## src/rtl/rom_word_fetcher_pkg.sv

```systemverilog
// Shared CPU-side constants and state encoding for the byte-wide program ROM reader.
package rom_word_fetcher_pkg;

    localparam int ROM_ADDR_W = 32;
    localparam int ROM_DATA_W = 8;
    localparam int WORD_W     = 32;
    localparam int MAX_BYTES  = WORD_W / ROM_DATA_W;

    localparam logic [ROM_ADDR_W-1:0] RESET_ADDR_DEFAULT = 32'h0000_0000;

    typedef enum logic {
        FETCH_S = 1'b0,
        HOLD_S  = 1'b1
    } fetch_state_e;

endpackage

```

## src/rtl/rom_word_fetcher.sv

```systemverilog
// Fetches consecutive ROM bytes, packs them little-endian into a word and offers the word
// to the decode stage over valid/ready; a redirect restarts fetching at any byte address.
module rom_word_fetcher
    import rom_word_fetcher_pkg::*;
#(
    parameter int                     BYTES_PER_WORD = 4,
    parameter logic [ROM_ADDR_W-1:0]  RESET_ADDR     = RESET_ADDR_DEFAULT
) (
    input  logic                  clk,
    input  logic                  rst_n,
    input  logic                  fetch_en,
    input  logic                  redirect,
    input  logic [ROM_ADDR_W-1:0] redirect_addr,
    output logic [ROM_ADDR_W-1:0] rom_addr,
    input  logic [ROM_DATA_W-1:0] rom_byte,
    output logic                  word_valid,
    input  logic                  word_ready,
    output logic [WORD_W-1:0]     word,
    output logic [ROM_ADDR_W-1:0] word_addr
);

    localparam logic [1:0]            LAST_CNT  = 2'(BYTES_PER_WORD - 1);
    localparam logic [ROM_ADDR_W-1:0] ADDR_BACK = ROM_ADDR_W'(BYTES_PER_WORD - 1);

    fetch_state_e                          state_q, state_d;
    logic [ROM_ADDR_W-1:0]                 rom_addr_q, rom_addr_d;
    logic [1:0]                            cnt_q, cnt_d;
    logic [MAX_BYTES-1:0][ROM_DATA_W-1:0]  lanes_q, lanes_d;
    logic [WORD_W-1:0]                     word_q, word_d;
    logic [ROM_ADDR_W-1:0]                 word_addr_q, word_addr_d;
    logic                                  word_valid_q, word_valid_d;
    logic [WORD_W-1:0]                     assembled;

    always_comb begin
        state_d      = state_q;
        rom_addr_d   = rom_addr_q;
        cnt_d        = cnt_q;
        lanes_d      = lanes_q;
        word_d       = word_q;
        word_addr_d  = word_addr_q;
        word_valid_d = word_valid_q;
        assembled    = '0;

        // The byte arriving this cycle is merged in directly so the word completes on its last fetch.
        for (int i = 0; i < MAX_BYTES; i++) begin
            if (i < BYTES_PER_WORD) begin
                assembled[i*ROM_DATA_W +: ROM_DATA_W] = (2'(i) == cnt_q) ? rom_byte : lanes_q[i];
            end
        end

        case (state_q)
            FETCH_S: begin
                if (fetch_en) begin
                    lanes_d[cnt_q] = rom_byte;
                    rom_addr_d     = rom_addr_q + ROM_ADDR_W'(1);
                    if (cnt_q == LAST_CNT) begin
                        word_d       = assembled;
                        word_addr_d  = rom_addr_q - ADDR_BACK;
                        word_valid_d = 1'b1;
                        state_d      = HOLD_S;
                    end else begin
                        cnt_d = cnt_q + 2'd1;
                    end
                end
            end
            HOLD_S: begin
                if (word_valid_q && word_ready) begin
                    word_valid_d = 1'b0;
                    cnt_d        = '0;
                    state_d      = FETCH_S;
                end
            end
            default: state_d = FETCH_S;
        endcase

        if (redirect) begin
            rom_addr_d   = redirect_addr;
            cnt_d        = '0;
            lanes_d      = '0;
            word_valid_d = 1'b0;
            state_d      = FETCH_S;
        end
    end

    always_ff @(posedge clk or negedge rst_n) begin
        if (!rst_n) begin
            state_q      <= FETCH_S;
            rom_addr_q   <= RESET_ADDR;
            cnt_q        <= '0;
            lanes_q      <= '0;
            word_q       <= '0;
            word_addr_q  <= '0;
            word_valid_q <= 1'b0;
        end else begin
            state_q      <= state_d;
            rom_addr_q   <= rom_addr_d;
            cnt_q        <= cnt_d;
            lanes_q      <= lanes_d;
            word_q       <= word_d;
            word_addr_q  <= word_addr_d;
            word_valid_q <= word_valid_d;
        end
    end

    assign rom_addr   = rom_addr_q;
    assign word_valid = word_valid_q;
    assign word       = word_q;
    assign word_addr  = word_addr_q;

endmodule
```

## config.mk

```make
export PLATFORM = ihp-sg13g2
export DESIGN_NAME = rom_word_fetcher
export DESIGN_NICKNAME = d
export VERILOG_FILES = /design/src/rtl/rom_word_fetcher_pkg.sv /design/src/rtl/rom_word_fetcher.sv
export SDC_FILE = /design/constraint.sdc
export NUM_CORES = 1
export LEC_CHECK = 0
export ABC_AREA = 1
export BUFFER_PORTS_ARGS = -buffer_cell sg13g2_buf_2
export CORE_UTILIZATION = 50
export CTS_BUF_LIST = sg13g2_buf_8
export DETAILED_ROUTE_END_ITERATION = 7
export PLACE_DENSITY = 0.76
export SETUP_SLACK_MARGIN = 0.05
export SLEW_MARGIN = 5
export SYNTH_ARGS = -nofsm -noshare
export SYNTH_HDL_FRONTEND = slang
export SYNTH_SLANG_ARGS = --single-unit
export TNS_END_PERCENT = 100
```

## constraint.sdc

```tcl
create_clock -name clk -period 3.1 [get_ports clk]
set_clock_uncertainty 0.15 [all_clocks]
set_input_delay 0.31 -clock clk [delete_from_list [all_inputs] [get_ports clk]]
set_output_delay 0.31 -clock clk [all_outputs]
set_load 0.02 [all_outputs]
```

==> metrics.csv, run 1 <==
metric;value;unit
dpl ws;0.285;ns
final worst-path setup slack;0.373;ns
maximum clock path buffer count;3;
Congestion Overflow GR;0;
fillers;1072;
slew at the pin closest to its max-slew limit;0.405;ns
power density relative to cell area;414;nW/um^2
Synth top area share;0.570;
effective utilization at floorplan;0.510;
Leakage;0.558;uW
number of standard-cell rows in the floorplan;38;
WHS Path Cells;2;
launching point of the worst reg2reg path;rom_addr[0]$_DFFE_PN0P_;
number of tap instances;0;
Setup TNS;0;ns
DR iter-0 viols;368;
source of the worst hold timing path;redirect;
number of global-route vias before repair;5339;
sequential fraction of the synthesis area;0.570;
pins over their fanout limit;1;
CTS tree;built;
DIE HEIGHT;181;um
post-synthesis instance area;10700;sq um
cell taking the most area after synthesis;sg13g2_dfrbpq_1;
post-detailed-route DRC marker count;0;
Post-Layout Cell Count;872;
category of the worst setup path capture point;register;
Clock Root Buffer;sg13g2_buf_8;
Clock Latency Late Sink;0.29;ns
total non-filler cell area in the finished layout;13300;sq um
worst endpoint required time;3.10;ns
total nets after synthesis;697;
number of nets with antenna violations after routing;0;
Max Fclk;367;MHz
number of different library cells in the post-synthesis netlist;26;
outcome;finished, violations left;
flip-flop and latch count after synthesis;124;
number of nets in the finished design;915;
DR WL/cell;27.4;um
biggest fanout along the worst timing path;6;
floorplan core area;20900;sq um
maximum vdd ir drop;3.06;mV
layout cell share with drive strength beyond 1;0.241;
element type at the critical path start;register;
Cells after Synth;652;
part of the cycle the worst path needs;0.880;
antenna fix cells;0;
Slew headroom;0.839;
Layout Area Growth over Synthesis;24.8;%
endpoint of the lowest-slack register-to-register path;rom_addr[28]$_DFFE_PN0P_;
most used standard cells in the synthesized netlist;124 x sg13g2_dfrbpq_1, 83 x sg13g2_inv_1, 80 x sg13g2_nand2_1;
count of instances resized after the clock tree is built;0;
Chip Width;181;um
antenna violations before repair;0;
Worst Hold Slack;0.0556;ns
violated checks;max-fanout violations;
max-capacitance violation count;0;
wire length reported by the detailed router;23.9;mm
Num CTS Buffers;49;
top flip-flop cell by instance count after synthesis;sg13g2_dfrbpq_1;
H-tree levels;5;
total vias in the final route;5278;
worst-case hold path end point;state_q$_DFF_PN0_;
flop2flop setup slack;0.37;ns
routability-driven placement congestion ratio;0.555;
number of warnings printed during yosys synthesis;1;
number of failing hold endpoints at the final stage;0;
wire length of the first global-routing pass;37.1;mm
Final Slew Violations;0;
leading cell types by total area after synthesis;sg13g2_dfrbpq_1 57%, sg13g2_o21ai_1 5.5%, sg13g2_nand2_1 5.4%, sg13g2_a21oi_1 4.7%, sg13g2_inv_1 4.2%;
most common cell in the netlist;sg13g2_dfrbpq_1;
via-per-instance ratio;6.05;
io pins;142;
post-CTS clock slew at the launch and capture registers of the worst setup and hold paths;0.02;ns
port buffer count;141;
DIE AREA;32800;sq um
category of the critical setup timing path;register to register;
first drt pass iteration count;5;
crit path time final;2.73;ns
global-route total usage across every layer;0.0974;
per-instance average area after synthesis;16.4;sq um
maximum number of pins on one net before global-route repair;17;
total placed cells including tap cells;815;
number of failing setup endpoints in the final timing report;0;
arrival time at the worst endpoint;2.73;ns
post-placement cell area;12100;sq um
worst hold path type;input port to register;
R2R depth;15;
RSZ-0062 raised after global routing;false;
total number of clock tree sinks;124;
DPL Wire Length;18.4;mm
-- worst max-delay path: stages (launching register included) --
cell and delay [ns]:
sg13g2_dfrbpq_1 0.24, sg13g2_nand2_2 0.12, sg13g2_nor3_2 0.15, sg13g2_nand4_1 0.27, sg13g2_nor3_2 0.16, sg13g2_nand4_1 0.26, sg13g2_nor3_2 0.20, sg13g2_nand3_1 0.13
sg13g2_buf_4 0.11, sg13g2_nor3_2 0.12, sg13g2_nand3_1 0.24, sg13g2_nor2_2 0.18, sg13g2_nand2_2 0.08, sg13g2_nand2_1 0.04, sg13g2_nand2_1 0.06, sg13g2_o21ai_1 0.10
-- worst max-delay path by stage --
stage / start / to / slack, ns / cells past startpoint
after global placement: rom_addr[0]$_DFFE_PN0P_ / rom_addr[28]$_DFFE_PN0P_ / 0.47 / 14
after CTS: rom_addr[0]$_DFFE_PN0P_ / rom_addr[28]$_DFFE_PN0P_ / 0.27 / 14
after detailed placement: rom_addr[0]$_DFFE_PN0P_ / rom_addr[28]$_DFFE_PN0P_ / 0.28 / 14
after global routing: rom_addr[0]$_DFFE_PN0P_ / rom_addr[28]$_DFFE_PN0P_ / 0.06 / 15
final: rom_addr[0]$_DFFE_PN0P_ / rom_addr[28]$_DFFE_PN0P_ / 0.37 / 15
after floorplan: rom_addr[0]$_DFFE_PN0P_ / rom_addr[29]$_DFFE_PN0P_ / 0.77 / 15
-- cell type report --
class / count / area, sq um / area share
Clock inverter: 4 / 21.8 / 0.00164
Clock buffer: 49 / 1160 / 0.0869
Multi-Input combinational cell: 404 / 3830 / 0.288
Sequential cell: 124 / 6070 / 0.457
Timing Repair Buffer: 205 / 1750 / 0.132
Inverter: 86 / 474 / 0.0356
-- power by group --
group / switching [uW] / internal (uW)
combinational: 561 / 379
clock: 537 / 1160
sequential: 169 / 2710
total: 1270 / 4240
-- cells in the final DEF (no fill, tap or decap), types with 4 or more instances in the layout --
cell type and count:
sg13g2_a21o_1 13, sg13g2_a21oi_1 55, sg13g2_a22oi_1 30, sg13g2_buf_1 62, sg13g2_buf_2 142, sg13g2_buf_8 49, sg13g2_dfrbpq_1 124, sg13g2_inv_1 87
sg13g2_mux2_1 10, sg13g2_nand2_1 80, sg13g2_nand2b_1 5, sg13g2_nand3_1 40, sg13g2_nand3b_1 4, sg13g2_nand4_1 6, sg13g2_nor2_1 52, sg13g2_nor2_2 4
sg13g2_nor3_1 4, sg13g2_nor3_2 9, sg13g2_o21ai_1 65, sg13g2_xnor2_1 18
-- per-stage QoR --
step,util,power [uW]
6_report,0.637,5510
5_1_grt,0.637,5730
4_1_cts,0.635,5550
3_5_place_dp,0.579,3850
3_3_place_gp,0.579,3820
2_1_floorplan,-,3360
-- sequential cells by signal, indices dropped and copies added, names as in the netlist --
name and flops:
rom_addr 32, word 32, word_addr 32, lanes_q 24
cnt_q 2, state_q 1, word_valid 1
-- per-layer routing --
| metal | GRT usage | vias up | wire [um] |
|---|---|---|---|
| Metal3 | 0.151 | 143 | 10500 |
| Metal2 | 0.250 | 2429 | 12700 |
| Metal4 | 0 | 0 | 703 |
| Metal1 | - | 2706 | - |
| Metal5 | 0 | - | 0 |
-- repair_timing --
item                                    4_1_cts  5_1_grt
setup buffers                                 0        4
endpoints found under the setup margin        0        7
hold buffers                                  0        0
-- cells by family after synthesis --
| kind of cell | after synthesis | synth area share |
|---|---|---|
| AO/OA/AOI/OAI | 163 | 0.148 |
| XOR/XNOR | 19 | 0.0259 |
| buffers and inverters | 124 | 0.0711 |
| flip-flops | 124 | 0.570 |
| multiplexers | 10 | 0.0170 |
| AND/OR/NAND/NOR | 212 | 0.168 |
(Power assumes the default switching activity.)
==> run 2, diff against run 1 <==
- CORE_UTILIZATION: 50 -> 55
- PLACE_DENSITY: 0.76 -> 0.83
- RECOVER_POWER: unset -> 25
==> metrics.csv, run 2 (same netlist as run 1, synthesis figures left out) <==
metric;value;unit;change
first drt pass iteration count;4;;-1
CTS tree;built;;
Max Fclk;365;MHz;-0.34%
Final Slew Violations;0;;unchanged
maximum vdd ir drop;2.90;mV;-5.5%
maximum number of pins on one net before global-route repair;17;;unchanged
total vias in the final route;5285;;+0.13%
post-detailed-route DRC marker count;0;;unchanged
category of the worst setup path capture point;register;;
floorplan core area;18900;sq um;-9.6%
Metal2 usage;0.281;;+0.0312
number of failing hold endpoints at the final stage;0;;unchanged
category of the critical setup timing path;register to register;;
antenna fix cells;0;;unchanged
Clock Root Buffer;sg13g2_buf_8;;
DIE AREA;30400;sq um;-7.4%
launching point of the worst reg2reg path;rom_addr[0]$_DFFE_PN0P_;;
maximum cell stage delay along the critical path;0.27;ns;about the same
Num CTS Buffers;49;;unchanged
io pins;142;;unchanged
wire length of the first global-routing pass;37.3;mm;+0.64%
worst endpoint required time;3.12;ns;+0.02 ns
list of cells traversed by the critical path;nand2_2 -> nor3_2 -> nand4_1 -> buf_2 -> nor3_2 -> nand4_1 -> nor3_2 -> nand3_1 -> nor3_2 -> nand3_1 -> nor2_2 -> inv_2 -> o21ai_1 -> nand3_1 -> nand2_1;;
H-tree levels;5;;unchanged
routability-driven placement congestion ratio;0.543;;-2.2%
element type at the critical path start;register;;
port buffer count;141;;unchanged
WHS Path Cells;3;;+1
effective utilization at floorplan;0.565;;+0.0544
count of instances resized after the clock tree is built;0;;unchanged
worst-case hold path end point;rom_addr[0]$_DFFE_PN0P_;;
R2R depth;15;;unchanged
Clock Latency Late Sink;0.29;ns;about the same
flop2flop setup slack;0.36;ns;about the same
number of nets with antenna violations after routing;0;;unchanged
total placed cells including tap cells;813;;-0.25%
source of the worst hold timing path;redirect_addr[0];;
via-per-instance ratio;6.09;;+0.59%
Layout Area Growth over Synthesis;24.0;%;
DR iter-0 viols;431;;+17%
busiest metal layer after global routing;Metal2;;
sum of Metal4 wire segment lengths after detailed routing;824;um;+17%
Leakage;0.443;uW;-21%
number of global-route vias before repair;5438;;+1.9%
RSZ-0062 raised after global routing;false;;
endpoint of the lowest-slack register-to-register path;rom_addr[29]$_DFFE_PN0P_;;
slew at the pin closest to its max-slew limit;0.354;ns;-0.0505 ns
maximum clock path buffer count;3;;unchanged
most frequent standard cell in the layout excluding fill and tap cells;sg13g2_dfrbpq_1;;
Metal3 Wirelength;10.3;mm;-2.3%
number of nets in the finished design;911;;-0.44%
cell type with the highest occurrence count on the critical path;sg13g2_nor3_2;;
Crit path buffers/inverters;2;;+1
number of hold buffers added after cts;0;;unchanged
kind of cell adding the most delay to the critical path;simple AND/OR/NAND/NOR gates;;
pins over their fanout limit;1;;unchanged
arrival time at the worst endpoint;2.75;ns;+0.02 ns
part of the cycle the worst path needs;0.883;;+0.00299
Slowest-stage cell, CP;sg13g2_nand3_1;;
outcome;finished, violations left;;
Congestion Overflow GR;0;;unchanged
max-capacitance violation count;0;;unchanged
Worst Hold Slack;0.0715;ns;+0.0159 ns
detailed-routing wirelength on Metal2;12.6;mm;-0.66%
worst hold path type;input port to register;;
leading cell types in the layout, fill and taps excluded;124 x sg13g2_dfrbpq_1, 115 x sg13g2_buf_2, 87 x sg13g2_inv_1, 86 x sg13g2_buf_1, 80 x sg13g2_nand2_1;;
Post-Layout Cell Count;868;;-0.46%
Finished Core Util;0.700;;+0.0634
DIE HEIGHT;174;um;-3.8%
DR WL/cell;27.3;um;-0.39%
DPL Wire Length;18.2;mm;-1.3%
number of standard-cell rows in the floorplan;36;;-5.3%
Metal4 routing resource usage after global routing;0;;unchanged
antenna violations before repair;0;;unchanged
Chip Width;174;um;-3.8%
global-route total usage across every layer;0.106;;+0.00906
wire length reported by the detailed router;23.7;mm;-0.84%
post-CTS clock slew at the launch and capture registers of the worst setup and hold paths;0.02;ns;about the same
number of failing setup endpoints in the final timing report;0;;unchanged
Setup TNS;0;ns;unchanged
violated checks;max-fanout violations;;
Metal3 routing resource usage after global routing;0.159;;+0.00828
total number of clock tree sinks;124;;unchanged
power density relative to cell area;416;nW/um^2;+0.56%
Slew headroom;0.859;;+0.0202
crit path time final;2.74;ns;+0.00928 ns
number of tap instances;0;;unchanged
biggest fanout along the worst timing path;6;;unchanged
layout cell share with drive strength beyond 1;0.210;;-0.0311
number of buffers inserted to repair setup after CTS;0;;unchanged
Critical Path Start;rom_addr[0]$_DFFE_PN0P_;;
-- run 2: cell types whose count changed in the layout (fill, tap and decap cells not counted), sizes merged --
cell,delta
buf,-4
-- run 2: per-stage QoR --
step / worst slack, ns / total power [uW] / instance area [sq um]
2_1_floorplan: 0.775 / 3360 / 10700
4_1_cts: 0.311 / 5560 / 13300
6_report: 0.364 / 5510 / 13200
3_5_place_dp: 0.332 / 3850 / 12100
3_3_place_gp: 0.482 / 3810 / 12100
5_1_grt: 0.0787 / 5720 / 13200
-- run 2: how the worst max path moves through the flow --
stage                                      endpoint  slack [ns]  depth (start not counted)
after floorplan            rom_addr[29]$_DFFE_PN0P_        0.77                         15
after global placement     rom_addr[29]$_DFFE_PN0P_        0.48                         14
after detailed placement   rom_addr[29]$_DFFE_PN0P_        0.33                         14
after CTS                  rom_addr[29]$_DFFE_PN0P_        0.31                         14
after global routing      word_addr[31]$_DFFE_PN0P_        0.08                         13
final                      rom_addr[29]$_DFFE_PN0P_        0.36                         15
-- run 2: area by class of cell --
class                      instances  area (sq um)
clock inverter                     4          21.8
fill                             890          5660
sequential                       124          6070
timing repair buffer             201          1670
inverter                          86           474
clock buffer                      49          1160
multi-input combinational        404          3830
-- run 2: worst register-to-register path, stage by stage (launching register included) --
cell	delay [ns]
sg13g2_dfrbpq_1	0.25
sg13g2_nand2_2	0.11
sg13g2_nor3_2	0.13
sg13g2_nand4_1	0.12
sg13g2_buf_2	0.12
sg13g2_nor3_2	0.11
sg13g2_nand4_1	0.25
sg13g2_nor3_2	0.19
sg13g2_nand3_1	0.27
sg13g2_nor3_2	0.19
sg13g2_nand3_1	0.24
sg13g2_nor2_2	0.17
sg13g2_inv_2	0.06
sg13g2_o21ai_1	0.10
sg13g2_nand3_1	0.09
sg13g2_nand2_1	0.05
-- run 2: where the power goes --
group	switching, uW	internal (uW)	total [uW]
logic	567	351	917
clock network	550	1160	1710
registers	173	2710	2880
-- run 2: per-layer routing --
layer	share of wire	up-vias
Metal2	0.53	2448
Metal4	0.035	2
Metal1	-	2691
Metal5	0.00030	-
Metal3	0.43	144
==> run 3, diff against run 2 <==
- CORE_ASPECT_RATIO: unset -> 1.75
- CORE_UTILIZATION: 55 -> 39
- PLACE_DENSITY: 0.83 -> unset
- clock period: 3.1 -> 3.5 ns (I/O delays scaled with it)
==> metrics.csv, run 3 (same netlist as run 1, synthesis figures left out) <==
metric;value;unit;change
number of global-route vias before repair;5237;;-3.7%
Final Slew Violations;0;;unchanged
number of failing hold endpoints at the final stage;0;;unchanged
category of the critical setup timing path;register to register;;
Max Fclk;354;MHz;-3.1%
global-route total usage across every layer;0.0815;;-0.0250
arrival time at the worst endpoint;2.83;ns;+0.08 ns
maximum number of pins on one net before global-route repair;17;;unchanged
wire length of the first global-routing pass;37.1;mm;-0.62%
number of nets with antenna violations after routing;0;;unchanged
Num CTS Buffers;49;;unchanged
flop2flop setup slack;0.68;ns;+0.31 ns
floorplan core area;26800;sq um;+42%
antenna fix cells;0;;unchanged
number of standard-cell rows in the floorplan;57;;+58%
DR iter-0 viols;274;;-36%
Chip Width;160;um;-8.2%
CTS tree;built;;
DIE HEIGHT;254;um;+46%
DIE AREA;40600;sq um;+34%
launching point of the worst reg2reg path;rom_addr[0]$_DFFE_PN0P_;;
Layout Area Growth over Synthesis;24.2;%;
number of failing setup endpoints in the final timing report;0;;unchanged
category of the worst setup path capture point;register;;
total number of clock tree sinks;124;;unchanged
via-per-instance ratio;5.89;;-3.3%
post-detailed-route DRC marker count;0;;unchanged
pins over their fanout limit;1;;unchanged
Post-Layout Cell Count;865;;-0.35%
post-CTS clock slew at the launch and capture registers of the worst setup and hold paths;0.02;ns;about the same
worst endpoint required time;3.51;ns;+0.39 ns
Congestion Overflow GR;0;;unchanged
post-layout total power;4880;uW;-11%
count of instances resized after the clock tree is built;0;;unchanged
Slew headroom;0.828;;-0.0302
most frequent standard cell in the layout excluding fill and tap cells;sg13g2_buf_2;;
first drt pass iteration count;4;;unchanged
biggest fanout along the worst timing path;6;;unchanged
number of tap instances;0;;unchanged
Clock Root Buffer;sg13g2_buf_8;;
power density relative to cell area;368;nW/um^2;-12%
effective utilization at floorplan;0.398;;-0.167
maximum clock path buffer count;3;;unchanged
DPL Wire Length;18.6;mm;+2.6%
number of buffers inserted to repair setup after CTS;0;;unchanged
fillers;1597;;+79%
wire length reported by the detailed router;24.3;mm;+2.4%
endpoint of the lowest-slack register-to-register path;rom_addr[28]$_DFFE_PN0P_;;
max-capacitance violation count;0;;unchanged
number of hold buffers added after cts;0;;unchanged
Critical Path Start;rom_addr[0]$_DFFE_PN0P_;;
port buffer count;141;;unchanged
Setup TNS;0;ns;unchanged
layout cell share with drive strength beyond 1;0.239;;+0.0296
routability-driven placement congestion ratio;0.529;;-2.5%
R2R depth;14;;-1
total vias in the final route;5095;;-3.6%
Leakage;0.921;uW;+110%
maximum vdd ir drop;5.42;mV;+87%
RSZ-0062 raised after global routing;false;;
element type at the critical path start;register;;
Clock Latency Late Sink;0.30;ns;about the same
number of nets in the finished design;908;;-0.33%
total placed cells including tap cells;812;;-0.12%
DR WL/cell;28.1;um;+2.8%
slew at the pin closest to its max-slew limit;0.430;ns;+0.0758 ns
crit path time final;2.82;ns;+0.0861 ns
part of the cycle the worst path needs;0.806;;-0.0763
leading cell types in the layout, fill and taps excluded;140 x sg13g2_buf_2, 124 x sg13g2_dfrbpq_1, 87 x sg13g2_inv_1, 80 x sg13g2_nand2_1, 65 x sg13g2_o21ai_1;;
worst hold path type;input port to register;;
H-tree levels;5;;unchanged
outcome;finished, violations left;;
io pins;142;;unchanged
antenna violations before repair;0;;unchanged
violated checks;max-fanout violations;;
worst setup path endpoint;rom_addr[28]$_DFFE_PN0P_;;
[run 3: worst min path at each step]
stage | start | endpoint | slack [ns] | cells past startpoint
after CTS | redirect | state_q$_DFF_PN0_ | 0.08 | 2
after global routing | redirect | state_q$_DFF_PN0_ | 0.08 | 2
after floorplan | lanes_q[0]$_DFFE_PN0P_ | lanes_q[0]$_DFFE_PN0P_ | 0.12 | 2
after global placement | lanes_q[3]$_DFFE_PN0P_ | lanes_q[3]$_DFFE_PN0P_ | 0.13 | 2
final | redirect | state_q$_DFF_PN0_ | 0.10 | 2
after detailed placement | lanes_q[1]$_DFFE_PN0P_ | lanes_q[1]$_DFFE_PN0P_ | 0.13 | 2
[run 3: power breakdown]
group	switching, uW	internal (uW)	total, uW
Sequential	146	2400	2540
Combinational	489	335	825
Clock	485	1020	1510
Total	1120	3760	4880
[run 3: metrics by stage]
stage	area (sq um)	worst slack, ns	hold WS (ns)	utilization
floorplan	10700	1.17	0.118	-
global placement	12100	0.856	0.128	0.451
detailed placement	12100	0.754	0.132	0.451
CTS	13200	0.711	0.0838	0.495
global route	13200	0.400	0.0831	0.494
finish	13200	0.678	0.100	0.494
[run 3: area by class of cell]
class                      instances  area [sq um]  share of cell area
sequential                       124          6070               0.459
multi-input combinational        404          3830               0.289
inverter                          86           474              0.0358
clock inverter                     4          21.8             0.00164
timing repair buffer             198          1690               0.128
clock buffer                      49          1160              0.0873
[run 3: per-layer routing]
metal	global-route usage	vias to the layer above	routed length, um	share of wire
Metal2	0.213	2322	13100	0.54
Metal1	-	2693	-	-
Metal5	0	-	0	0
Metal4	0	0	425	0.018
Metal3	0.123	80	10700	0.44
[run 3: critical path: stages (launching register included)]
cell,delay (ns)
sg13g2_dfrbpq_1,0.24
sg13g2_nand2_2,0.12
sg13g2_nor3_2,0.13
sg13g2_nand4_1,0.27
sg13g2_nor3_2,0.16
sg13g2_nand4_1,0.27
sg13g2_nor3_2,0.20
sg13g2_nand3_1,0.29
sg13g2_nor3_2,0.18
sg13g2_nand3_1,0.23
sg13g2_nor2_2,0.16
sg13g2_nand2_2,0.08
sg13g2_nand2_1,0.04
sg13g2_nand2_1,0.05
sg13g2_o21ai_1,0.10
